### src/rtl/ibus_arb_pkg.sv
// Shared definitions for the instruction-bus arbiter: FSM state encoding and
// the reset-state selection helper.
package ibus_arb_pkg;

    typedef enum logic {
        ST_BOOT = 1'b0,
        ST_RUN  = 1'b1
    } state_e;

    function automatic state_e reset_state(input int boot_on_rst);
        return (boot_on_rst != 0) ? ST_BOOT : ST_RUN;
    endfunction

endpackage

### src/rtl/ibus_arb_starve.sv
// Saturating count of consecutive denied loader-request cycles in RUN; raises
// win_o once the loader has waited STARVE cycles so it takes the next slot.
module ibus_arb_starve #(
    parameter int STARVE = 4
) (
    input  logic clk,
    input  logic rst,
    input  logic run_i,
    input  logic l_req_i,
    input  logic l_gnt_i,
    output logic win_o
);

    localparam int CW = $clog2(STARVE + 1);
    localparam logic [CW-1:0] CNT_MAX = CW'(STARVE);

    logic [CW-1:0] cnt_q, cnt_d;

    always_comb begin
        cnt_d = cnt_q;
        if (!run_i || !l_req_i || l_gnt_i) begin
            cnt_d = '0;
        end else if (cnt_q != CNT_MAX) begin
            cnt_d = cnt_q + 1'b1;
        end
    end

    always_ff @(posedge clk or posedge rst) begin
        if (rst) begin
            cnt_q <= '0;
        end else begin
            cnt_q <= cnt_d;
        end
    end

    assign win_o = (cnt_q == CNT_MAX);

endmodule

### src/rtl/ibus_arb.sv
// Shares a single-port sync-read instruction memory between the core fetch port
// and a loader/debug port, with a BOOT mode that holds the core off the bus.
module ibus_arb
    import ibus_arb_pkg::*;
#(
    parameter int DW          = 16,
    parameter int AW          = 16,
    parameter int STARVE      = 4,
    parameter int BOOT_ON_RST = 1
) (
    input  logic          clk,
    input  logic          rst,
    input  logic          boot_req,
    input  logic          boot_done,
    output logic          cpu_hold,
    input  logic          f_req,
    input  logic [AW-1:0] f_addr,
    output logic          f_gnt,
    output logic          f_rvalid,
    output logic [DW-1:0] f_rdata,
    input  logic          l_req,
    input  logic          l_we,
    input  logic [AW-1:0] l_addr,
    input  logic [DW-1:0] l_din,
    output logic          l_gnt,
    output logic          l_rvalid,
    output logic [DW-1:0] l_rdata,
    output logic [AW-1:0] m_addr,
    output logic [DW-1:0] m_din,
    output logic          m_we,
    input  logic [DW-1:0] m_dout
);

    localparam state_e RST_STATE = reset_state(BOOT_ON_RST);

    state_e state_q, state_d;
    logic   f_rd_q, l_rd_q;
    logic   run;
    logic   l_win;

    assign run = (state_q == ST_RUN);

    ibus_arb_starve #(
        .STARVE (STARVE)
    ) u_starve (
        .clk     (clk),
        .rst     (rst),
        .run_i   (run),
        .l_req_i (l_req),
        .l_gnt_i (l_gnt),
        .win_o   (l_win)
    );

    // Simultaneous boot_req and boot_done leave the state untouched.
    always_comb begin
        state_d = state_q;
        f_gnt   = 1'b0;
        l_gnt   = 1'b0;
        case (state_q)
            ST_BOOT: begin
                l_gnt = l_req;
                if (boot_done && !boot_req) begin
                    state_d = ST_RUN;
                end
            end
            ST_RUN: begin
                if (l_req && l_win) begin
                    l_gnt = 1'b1;
                end else begin
                    f_gnt = f_req;
                    l_gnt = l_req & ~f_req;
                end
                if (boot_req && !boot_done) begin
                    state_d = ST_BOOT;
                end
            end
            default: state_d = RST_STATE;
        endcase
    end

    always_ff @(posedge clk or posedge rst) begin
        if (rst) begin
            state_q <= RST_STATE;
            f_rd_q  <= 1'b0;
            l_rd_q  <= 1'b0;
        end else begin
            state_q <= state_d;
            f_rd_q  <= f_gnt;
            l_rd_q  <= l_gnt & ~l_we;
        end
    end

    assign cpu_hold = (state_q == ST_BOOT);

    assign m_addr = f_gnt ? f_addr : l_addr;
    assign m_din  = l_din;
    assign m_we   = l_gnt & l_we;

    assign f_rvalid = f_rd_q;
    assign l_rvalid = l_rd_q;
    assign f_rdata  = m_dout;
    assign l_rdata  = m_dout;

endmodule
### config.mk
export PLATFORM = ihp-sg13g2
export DESIGN_NAME = ibus_arb
export DESIGN_NICKNAME = d
export VERILOG_FILES = /design/src/rtl/ibus_arb_pkg.sv /design/src/rtl/ibus_arb_starve.sv /design/src/rtl/ibus_arb.sv
export SDC_FILE = /design/constraint.sdc
export NUM_CORES = 1
export LEC_CHECK = 0
export BUFFER_PORTS_ARGS = -buffer_cell sg13g2_buf_2
export CELL_PAD_IN_SITES_DETAIL_PLACEMENT = 0
export CELL_PAD_IN_SITES_GLOBAL_PLACEMENT = 1
export CORE_MARGIN = 20
export CORE_UTILIZATION = 17
export DETAILED_ROUTE_END_ITERATION = 16
export PLACE_DENSITY_LB_ADDON = 0.1
export SYNTH_ARGS = -nofsm -noshare
export SYNTH_HDL_FRONTEND = slang
export SYNTH_SLANG_ARGS = --single-unit
### constraint.sdc
create_clock -name clk -period 1.7 [get_ports clk]
set_input_delay 0.085 -clock clk [delete_from_list [all_inputs] [get_ports clk]]
set_output_delay 0.085 -clock clk [all_outputs]
set_load 0.01 [all_outputs]
==> Word level (Yosys, flattened, before mapping) <==
Index checks and enable logic that the tools add are counted.
{ "word_totals": {"mem_count": 0, "inputBits": 71, "latch_bits": 0, "romBits": 0, "ff_bits": 6, "ram_bits": 0} }
{ "classes": {"n_mux": 10, "mul": 0, "eq_ne": 2, "n_shift": 0, "div": 0, "addsub": 1, "n_lt_le_gt_ge": 0, "n_reduce_logical": 10, "bitwise": 6} }
{ "op_table": {"columns": ["cell", "count"], "rows": [
  ["$mux W16", 1],
  ["$mux W3", 2],
  ["$mux W1", 5],
  ["$logic_not A1 Y1", 4],
  ["$pmux W1 S2", 2],
  ["$add A3 B1 Y3 const B", 1],
  ["$and A1 B1 Y1", 3],
  ["$eq A3 B3 Y1 const B", 1],
  ["$logic_and A1 B1 Y1", 3],
  ["$ne A3 B3 Y1 const B", 1],
  ["$not A1 Y1", 3],
  ["$logic_or A1 B1 Y1", 2],
  ["$reduce_bool A2 Y1", 1]
]} }

==> Logic depth before layout (Yosys ltp) <==
Gate-level depths: netlist (run 1).
{ "logic_depth": {"ltp_word": 6, "depth_mapped": 4, "mapped_depth_nobuf": 3} }

==> Modules after synthesis <==
From an unflattened synthesis (run 1), not the netlist that was laid out.
{ "unflattened": {"cells_unflattened": 95, "hier_area_um2": 1177.5} }
{ "by_module_without_submodules": {"columns": ["module", "cells_each", "area_per_inst_um2", "instances", "seq_area_each_um2"], "rows": [
  ["ibus_arb", 81, 923.5, 1, 147.0],
  ["ibus_arb_starve", 14, 254.0, 1, 147.0]
]} }

==> Worst setup path after synthesis (run 1) <==
Ideal clock, no wire load.
{ "synth_timing": {"path_kind": "flip-flop to output port", "from": "register state_q, in the netlist run", "to": "output m_addr[10]", "arrival_ps": 786, "path_slack_ps": 829, "n_path_buf": 1, "stages_incl_launch_ff": 5, "path_cell_list": "dfrbpq_1 -> nand2_1 -> a21oi_2 -> buf_8 -> mux2_1"} }
{ "synth_via": {"elab_chain_cells": 2} }
{ "synth_lines": {"columns": ["item", "line_no", "source"], "rows": [
  ["start, declared", "ibus_arb.sv:36", "state_e state_q, state_d;"],
  ["start signal, assigned", "ibus_arb.sv:87", "state_q <= state_d;"],
  ["$mux W1", "ibus_arb.sv:59", "case (state_q)"],
  ["named net f_gnt", "ibus_arb.sv:18", "output logic f_gnt,"],
  ["$mux W16", "ibus_arb.sv:95", "assign m_addr = f_gnt ? f_addr : l_addr;"],
  ["end, declared", "ibus_arb.sv:28", "output logic [AW-1:0] m_addr,"]
]} }
The timed path passes the listed nets, and every way through them passes these cells.

==> Final worst setup path (run 1) <==
{ "layout_timing": {"from": "register state_q, in the netlist run", "to": "output m_addr[2]"} }
{ "layout_via": {"elab_chain_cells": 2} }
{ "layout_lines": {"columns": ["item", "line_no"], "rows": [
  ["$mux W1", "ibus_arb.sv:59"],
  ["$mux W16", "ibus_arb.sv:95"]
]} }
No other way between the ends.

==> metrics.yaml, run 1 <==
start_kind: "flop"
hold_depth: 2
design.core.area_um2: 6550
gr-usage-all-layers: 0.0305
portBuffers: 60
internal_power_uw: 340
timing.hold.ws_ns: 0.0482
slew_headroom: 0.920
switching_share: 0.217
rsz0062_at_grt: "false"
wl_per_cell_um: 31.4
nNetsFinal: 184
fin_tns_setup_ns: 0
yosysWarnings: 1
p_leak_uw: 0.326
cts.clk_slew.worst_paths_ns: 0.03
gp_congestion: 0.577
drtIter0Drc: 17
netSwitchingPower_uw: 94.5
dp_hpwl_um: 3130
synth.cell_area_um2: 1170
drt_first_pass_iters: 3
layout_setup_ws_ns: 0.471
die_y_um: 123
powerDensity_nw_per_um2: 310
combPwrFrac: 0.296
syn2layout_area_growth_pct: 19.6
grt_pass1_wl_um: 4740
slew_viol_final: 0
htreeDepth: 1
rows: 21
synth_flop_cell: "dfrbpq_1"
start_util: 0.179
cts-buffers-inserted: 3
root_buffer: "buf_4"
post-route-period-util: 0.723
place_ws_ns: 0.636
vdd_drop_max_mv: 2.03
p_total_uw: 435
grt_pass1_vias: 596
crit_type: "reg2out"
cts_tree: "done"
power.share.clock: 0.237
seq_area_frac_synth: 0.250
synth_cells: 95
pwr-share-seq: 0.467
worst_pin_slew_ns: 0.201
cp_max_fo: 7
cts_setup_buffers: 0
tap_cells: 0
crit_path_end_kind: "output port"
viasPerCell: 4.95
wirelength_um: 3480
clock_path_buffers: 2
clk_latency_ns: 0.16
syn_area_per_cell_um2: 12.4
drv_fanout: 0
diodes: 0
worstRegToRegCells: 3
hold_violations: 0
grt-ovfl-total: 0
cts_hold_buffers: 0
ios: 141
grt_max_degree: 9
clock.fmax_ghz: 0.814
drive_gt1_frac: 0.649
hold_path.class: "in2reg"
antenna_found_initial: 0
clkSinkCount: 6
synthDistinctLibCells: 16
die-area_um2: 15200
period_needed_ns: 1.23
die_w_um: 123
ys_ff_latch: 6
ctsResizeCount: 0
syn_nets: 166
drc: 0
setup_violations: 0
status: "completed"
detail-route-antenna-nets: 0
clock_skew_ns: 0.00197
worstPathArrival_ns: 1.14
route.vias.total: 550
crit_required_ns: 1.62
max_cap_viol_count: 0
## cell families (layout without fill, tap and decap cells)
group | Yosys count | in the layout | synth area share
XOR/XNOR | 1 | 1 | 0.0124
AO/OA/AOI/OAI | 4 | 4 | 0.0355
buffers and inverters | 54 | 70 | 0.340
AND/OR/NAND/NOR | 14 | 14 | 0.104
flip-flops | 6 | 6 | 0.250
multiplexers | 16 | 16 | 0.258
## worst paths after layout
path	start	end	slack, ns
setup reg to reg	u_starve.cnt_q[2]$_DFF_PP0_	l_rvalid$_DFF_PP0_	1.01
min in group asynchronous	rst	f_rvalid$_DFF_PP0_	0.27
hold reg to reg	run$_DFF_PP0_	run$_DFF_PP0_	0.33
hold / removal	l_we	l_rvalid$_DFF_PP0_	0.05
setup / recovery	run$_DFF_PP0_	m_addr[2]	0.47
max in group asynchronous	rst	l_rvalid$_DFF_PP0_	1.41
## per-stage QoR
stage,cells,instance area (um2),util
after floorplan,95,1170,-
after global placement,108,1360,0.208
after detailed placement,108,1360,0.208
after CTS,111,1400,0.214
after global routing,111,1400,0.214
final,111,1400,0.214
## cell usage after synthesis (2+ instances only)
cell type  instances  share of area
nor2b_1            2          0.015
nand2_1            2          0.012
nor3_1             5          0.039
inv_1              5          0.023
dfrbpq_1           6           0.25
mux2_2             7           0.12
buf_1             48           0.30
a21oi_1            2          0.015
nor2_1             3          0.019
mux2_1             9           0.14
## worst max-delay path, cell delays in order (launching register included)
cell      delay (ns)
dfrbpq_1        0.22
nand2_1         0.10
a21oi_2         0.13
buf_1           0.22
mux2_2          0.22
buf_2           0.09
## cell usage in the layout, fill, tap and decap left out
master / n
nand3_1: 1
xnor2_1: 1
o21ai_1: 1
nor3_1: 5
nor2b_1: 2
mux2_1: 9
nand2_1: 2
mux2_2: 7
inv_1: 5
buf_4: 3
nor2_1: 3
dfrbpq_1: 6
a21oi_2: 1
a21oi_1: 2
nor2b_2: 1
buf_2: 60
buf_1: 2
## final cells by class
cell class              instances  area, um2
multi-input cells              35        481
inverters                       5       27.2
clock buffers                   3       43.5
fillers                       486       5150
repair buffers                 62        559
flip-flops and latches          6        294
## power by group through the flow
stage / logic [uW] / registers [uW] / clock network (uW)
CTS: 131 / 203 / 107
global route: 138 / 204 / 113
detailed placement: 130 / 205 / 0
finish: 129 / 203 / 103
global placement: 132 / 205 / 0
floorplan: 99.6 / 205 / 0
## state kept, by name, indices dropped and copies added (netlist names)
register and flops:
run 1, f_rvalid 1, l_rvalid 1, u_starve.cnt_q 3
## per-layer routing
| layer | vias up | wire length [um] | GRT usage |
|---|---|---|---|
| Metal1 | 296 | - | - |
| Metal2 | 235 | 2000 | 0.0766 |
| Metal3 | 19 | 1430 | 0.0459 |
| Metal4 | 0 | 57 | 0.00400 |
| Metal5 | - | 0 | 0 |
Note: power is estimated with default switching activity, not from simulation.
==> run 2: changes to the inputs <==
--- a/config.mk
+++ b/config.mk
@@ -9,7 +9,7 @@
 export CELL_PAD_IN_SITES_DETAIL_PLACEMENT = 0
 export CELL_PAD_IN_SITES_GLOBAL_PLACEMENT = 1
 export CORE_MARGIN = 20
-export CORE_UTILIZATION = 17
+export CORE_UTILIZATION = 15
 export DETAILED_ROUTE_END_ITERATION = 16
 export PLACE_DENSITY_LB_ADDON = 0.1
 export SYNTH_ARGS = -nofsm -noshare
==> constraint.sdc (replaced) <==
create_clock -name clk -period 1.1 [get_ports clk]
set_input_delay 0.055 -clock clk [delete_from_list [all_inputs] [get_ports clk]]
set_output_delay 0.055 -clock clk [all_outputs]
set_load 0.01 [all_outputs]
==> metrics.yaml, run 2 (synthesized netlist as in run 1, its figures left out) <==
wl_per_cell_um: 31.3  # was 31.4 um
seq_area_um2: 299  # was 294 um2
drtIter0Drc: 18  # was 17
powerDensity_nw_per_um2: 464  # was 310 nW/um2
wirelength_um: 3570  # was 3480 um
use_metal4: 0.00203  # was 0.00400
clock.fmax_ghz: 0.970
fill_cells: 546  # was 486
start_kind: "flop"  # unchanged
final_cell_mix: "61 x buf_2, 9 x mux2_1, 7 x mux2_2"  # was 60 x buf_2, 9 x mux2_1, 7 x mux2_2
cts-buffers-inserted: 3  # unchanged
worstPathCellList: "nor2b_2 > a21oi_2 > buf_8 > mux2_2 > buf_2"  # was nand2_1 > a21oi_2 > buf_1 > mux2_2 > buf_2
cts_hold_buffers: 0  # unchanged
gp_congestion: 0.566  # was 0.577
power.share.clock: 0.222  # was 0.237
grt_pass1_wl_um: 4900  # was 4740 um
hold_path.class: "in2reg"  # unchanged
grt_max_degree: 9  # unchanged
clock_skew_ns: 0.00129  # was 0.00197 ns
netSwitchingPower_uw: 142  # was 94.5 uW
switching_share: 0.209  # was 0.217
clock_path_buffers: 2  # unchanged
htreeDepth: 1  # unchanged
layout_commonest_cell: "buf_2"  # unchanged
largest-register: "u_starve.cnt_q"  # unchanged
grt.busiest_layer: "Metal2"  # unchanged
portBuffers: 60  # unchanged
cp_max_fo: 7  # unchanged
die_w_um: 128  # was 123 um
pwr-share-seq: 0.463  # was 0.467
nNetsFinal: 187  # was 184
cts.clk_slew.worst_paths_ns: 0.03  # about the same
status: "completed"  # unchanged
crit_required_ns: 1.04  # was 1.62 ns
timing.hold.ws_ns: 0.0237  # was 0.0482 ns
start_util: 0.161  # was 0.179
drt_first_pass_iters: 2  # was 3
largest_reg_flops: 3  # unchanged
critPathTopFamily: "buffers and inverters"  # unchanged
syn2layout_area_growth_pct: 25.2  # was 19.6%
post-route-period-util: 0.938
layout_setup_ws_ns: 0.0686  # was 0.471 ns
rows: 22  # was 21
design_area_um2: 1470  # was 1400 um2
drive_gt1_frac: 0.693  # was 0.649
multi_input_area_um2: 484  # was 481 um2
diodes: 0  # unchanged
design.core.area_um2: 7300  # was 6550 um2
setup_violations: 0  # unchanged
root_buffer: "buf_4"  # unchanged
fin_util: 0.201  # was 0.214
route.vias.total: 548  # was 550
die_y_um: 128  # was 123 um
slowest_stage: "dfrbpq_1"  # unchanged
gr-usage-all-layers: 0.0285  # was 0.0305
clkSinkCount: 6  # unchanged
place_ws_ns: 0.132  # was 0.636 ns
worstPathArrival_ns: 0.98  # was 1.14 ns
viasPerCell: 4.81  # was 4.95
slowest_delay_ns: 0.18  # was 0.22 ns
detail-route-antenna-nets: 0  # unchanged
drc: 0  # unchanged
global_route.usage.metal3: 0.0470  # was 0.0459
p_leak_uw: 0.370  # was 0.326 uW
hold_violations: 0  # unchanged
critPathBufInv: 2  # unchanged
crit_type: "reg2out"  # unchanged
tap_cells: 0  # unchanged
internal_power_uw: 539  # was 340 uW
max_cap_viol_count: 0  # unchanged
clk_latency_ns: 0.16  # about the same
dp_hpwl_um: 3200  # was 3130 um
slew_viol_final: 0  # unchanged
slew_headroom: 0.927  # was 0.920
cts_tree: "done"  # unchanged
ios: 141  # unchanged
grt_pass1_vias: 627  # was 596
vdd_drop_max_mv: 2.09  # was 2.03 mV
place_area_um2: 1370  # was 1360 um2
drv_fanout: 0  # unchanged
die-area_um2: 16500  # was 15,200 um2
metal2_usage: 0.0675  # was 0.0766
period_needed_ns: 1.03
combPwrFrac: 0.315  # was 0.296
worst_pin_slew_ns: 0.182  # was 0.201 ns
grt-ovfl-total: 0  # unchanged
crit_path_end_kind: "output port"  # unchanged
antenna_found_initial: 0  # unchanged
-- run 2: cell types whose count changed in the layout (fill, tap and decap cells not counted), sizes merged --
cell,before,now
buf,65,68
-- run 2: worst paths after layout --
path	startpoint	to	slack [ns]	cells after the start
worst max-delay path	u_starve.cnt_q[2]$_DFF_PP0_	m_addr[1]	0.07	5
worst min-delay path	l_we	l_rvalid$_DFF_PP0_	0.02	2
worst max register to register	u_starve.cnt_q[2]$_DFF_PP0_	l_rvalid$_DFF_PP0_	0.35	4
worst min register to register	u_starve.cnt_q[0]$_DFF_PP0_	u_starve.cnt_q[0]$_DFF_PP0_	0.29	1
max in group asynchronous	rst	u_starve.cnt_q[2]$_DFF_PP0_	0.83	2
min in group asynchronous	rst	u_starve.cnt_q[0]$_DFF_PP0_	0.24	2
-- run 2: area by class of cell --
class | count | share of cell area
inverters | 5 | 0.0185
flip-flops and latches | 6 | 0.204
repair buffers | 65 | 0.419
clock buffers | 3 | 0.0296
multi-input cells | 35 | 0.330
-- run 2: worst register-to-register path, stage delays in order (launching register included) --
cell      delay, ns
dfrbpq_1       0.19
nor2b_2        0.15
buf_1          0.09
a21oi_1        0.09
nor3_1         0.09
-- run 2: stage by stage --
step	setup TNS (ns)	std cells	power, uW
final	0	114	682
after global routing	-0.00148	114	712
after floorplan	0	95	470
after global placement	0	108	524
after detailed placement	0	108	523
after CTS	0	112	683
-- run 2: layer usage --
metal | up-vias | part of all wire | routed length, um
Metal3 | 7 | 0.42 | 1490
Metal1 | 302 | - | -
Metal2 | 239 | 0.58 | 2060
Metal4 | 0 | 0.0050 | 18
Metal5 | - | 0 | 0
-- run 2: power by group through the flow --
stage / clock (uW) / combinational [uW] / sequential (uW)
5_1_grt: 165 / 230 / 317
6_report: 151 / 215 / 316
3_5_place_dp: 0 / 207 / 316
3_3_place_gp: 0 / 208 / 316
2_1_floorplan: 0 / 154 / 316
4_1_cts: 159 / 210 / 314
-- run 2: what timing repair did --
| item | CTS | global route |
|---|---|---|
| resized for setup | 1 | 7 |
| setup endpoints to repair | 14 | 14 |
| pin swaps | 0 | 1 |
| setup buffers | 1 | 2 |
==> run 3: changes to the inputs <==
--- a/config.mk
+++ b/config.mk
@@ -9,7 +9,7 @@
 export CELL_PAD_IN_SITES_DETAIL_PLACEMENT = 0
 export CELL_PAD_IN_SITES_GLOBAL_PLACEMENT = 1
 export CORE_MARGIN = 20
-export CORE_UTILIZATION = 15
+export CORE_UTILIZATION = 16
 export DETAILED_ROUTE_END_ITERATION = 16
 export PLACE_DENSITY_LB_ADDON = 0.1
 export SYNTH_ARGS = -nofsm -noshare
==> constraint.sdc (replaced) <==
create_clock -name clk -period 1.02 [get_ports clk]
set_input_delay 0.051 -clock clk [delete_from_list [all_inputs] [get_ports clk]]
set_output_delay 0.051 -clock clk [all_outputs]
set_load 0.01 [all_outputs]
==> metrics.yaml, run 3 (synthesized netlist as in run 1, its figures left out) <==
status: "completed"  # unchanged
drt_first_pass_iters: 2  # unchanged
largest-register: "u_starve.cnt_q"  # unchanged
p_total_uw: 721  # was 682 uW
cts_tree: "done"  # unchanged
drtIter0Drc: 11  # was 18
gr-usage-all-layers: 0.0287  # was 0.0285
slowest_delay_ns: 0.19  # was 0.18 ns
hold_depth: 2  # unchanged
vdd_drop_max_mv: 3.71  # was 2.09 mV
r2r_end: "l_rvalid$_DFF_PP0_"  # unchanged
syn2layout_area_growth_pct: 23.3  # was 25.2%
gp_congestion: 0.575  # was 0.566
cp_max_fo: 7  # unchanged
grt-ovfl-total: 0  # unchanged
slowest_stage: "dfrbpq_1"  # unchanged
post-route-period-util: 0.978
design_area_um2: 1450  # was 1470 um2
wl_per_cell_um: 30.2  # was 31.3 um
cts-buffers-inserted: 3  # unchanged
wirelength_um: 3440  # was 3570 um
die_y_um: 126  # was 128 um
design.core.area_um2: 6780  # was 7300 um2
grt_pass1_vias: 640  # was 627
start_util: 0.173  # was 0.161
hp-start: "l_we"  # unchanged
crit_type: "reg2out"  # unchanged
hold_violations: 0  # unchanged
powerDensity_nw_per_um2: 498  # was 464 nW/um2
worst_pin_slew_ns: 0.174  # was 0.182 ns
drv_fanout: 0  # unchanged
drive_gt1_frac: 0.684  # was 0.693
clock.fmax_ghz: 1.00
period_needed_ns: 0.997
dp_hpwl_um: 3070  # was 3200 um
nNetsFinal: 187  # unchanged
slew_headroom: 0.931  # was 0.927
viasPerCell: 5.06  # was 4.81
portBuffers: 60  # unchanged
grt_max_degree: 8  # was 9
seq_area_um2: 296  # was 299 um2
rsz0062_at_grt: "true"
clock_path_buffers: 2  # unchanged
layout_commonest_cell: "buf_2"  # unchanged
fin_tns_setup_ns: 0  # unchanged
tap_cells: 0  # unchanged
place_area_um2: 1380  # was 1370 um2
die-area_um2: 15800  # was 16,500 um2
htreeDepth: 1  # unchanged
finalNonFillerCells: 114  # unchanged
multi_input_area_um2: 488  # was 484 um2
cts.clk_slew.worst_paths_ns: 0.03  # about the same
ios: 141  # unchanged
antenna_found_initial: 0  # unchanged
worstPathCellList: "nor2b_2 > a21oi_2 > buf_4 > mux2_2 > buf_2"  # was nor2b_2 > a21oi_2 > buf_8 > mux2_2 > buf_2
max_cap_viol_count: 0  # unchanged
clk_latency_ns: 0.16  # about the same
crit_required_ns: 0.97  # was 1.04 ns
hold_path.class: "in2reg"  # unchanged
dp_cells: 110  # was 108
worstPathArrival_ns: 0.95  # was 0.98 ns
r2r-start: "u_starve.cnt_q[2]$_DFF_PP0_"  # unchanged
largest_reg_flops: 3  # unchanged
grt_pass1_wl_um: 4750  # was 4900 um
holdPathEnd: "l_rvalid$_DFF_PP0_"  # unchanged
fill_cells: 503  # was 546
p_leak_uw: 0.339  # was 0.370 uW
clock_skew_ns: 0.000988  # was 0.00129 ns
worstRegToRegCells: 4  # unchanged
diodes: 0  # unchanged
reg2reg_slack_ns: 0.22  # was 0.35 ns
fin_util: 0.213  # was 0.201
crit_path_end_kind: "output port"  # unchanged
clkSinkCount: 6  # unchanged
setup_violations: 0  # unchanged
die_w_um: 126  # was 128 um
root_buffer: "buf_4"  # unchanged
detail-route-antenna-nets: 0  # unchanged
drc: 0  # unchanged
start_kind: "flop"  # unchanged
route.vias.total: 577  # was 548
slew_viol_final: 0  # unchanged
final_cell_mix: "63 x buf_2, 9 x mux2_1, 7 x mux2_2"  # was 61 x buf_2, 9 x mux2_1, 7 x mux2_2
rows: 21  # was 22
==> run 3: power breakdown <==
part,switching [uW],total [uW],internal (uW)
clock,52.0,159,107
combinational,90.5,225,134
sequential,4.40,337,333
total,147,721,574
==> run 3: timing repair <==
item,in CTS,in global routing
endpoints found under the hold margin,0,0
gates resized for setup,3,2
endpoints found under the setup margin,16,17
cloned,0,0
setup buffers,1,0
hold buffers,0,0
==> run 3: final cells by class <==
cell class                      instances  area share
Timing Repair Buffer                   65       0.410
Multi-Input combinational cell         35       0.337
Sequential cell                         6       0.204
Clock buffer                            3      0.0301
Inverter                                5      0.0188
==> run 3: how the worst max path moves through the flow <==
stage                           startpoint         end  depth (start not counted)
2_1_floorplan                run$_DFF_PP0_  m_addr[10]                          4
3_3_place_gp   u_starve.cnt_q[2]$_DFF_PP0_   m_addr[3]                          5
3_5_place_dp   u_starve.cnt_q[2]$_DFF_PP0_   m_addr[6]                          5
4_1_cts        u_starve.cnt_q[0]$_DFF_PP0_   m_addr[3]                          5
5_1_grt        u_starve.cnt_q[2]$_DFF_PP0_   m_addr[1]                          5
6_report       u_starve.cnt_q[2]$_DFF_PP0_   m_addr[1]                          5
==> run 3: metal layers <==
metal / wire [um] / track usage / part of all wire / up-vias
Metal1: - / - / - / 304
Metal2: 1870 / 0.0633 / 0.54 / 250
Metal3: 1530 / 0.0502 / 0.45 / 23
Metal4: 36 / 0.00299 / 0.010 / 0
Metal5: 0 / 0 / 0 / -
==> run 3: worst max-delay path: cells and delay by family (launching register included) <==
family	cells	cell delay (ns)
AO/OA/AOI/OAI	1	0.09
buffers and inverters	2	0.23
flip-flops	1	0.19
multiplexers	1	0.18
AND/OR/NAND/NOR	1	0.10
==> run 3: metrics by stage <==
stage / setup WS (ns) / hold slack, ns
2_1_floorplan: 0.183 / 0.109
3_3_place_gp: 0.136 / 0.102
3_5_place_dp: 0.128 / 0.102
4_1_cts: -0.00538 / 0.0336
5_1_grt: -0.0443 / 0.0364
6_report: 0.0228 / 0.0279
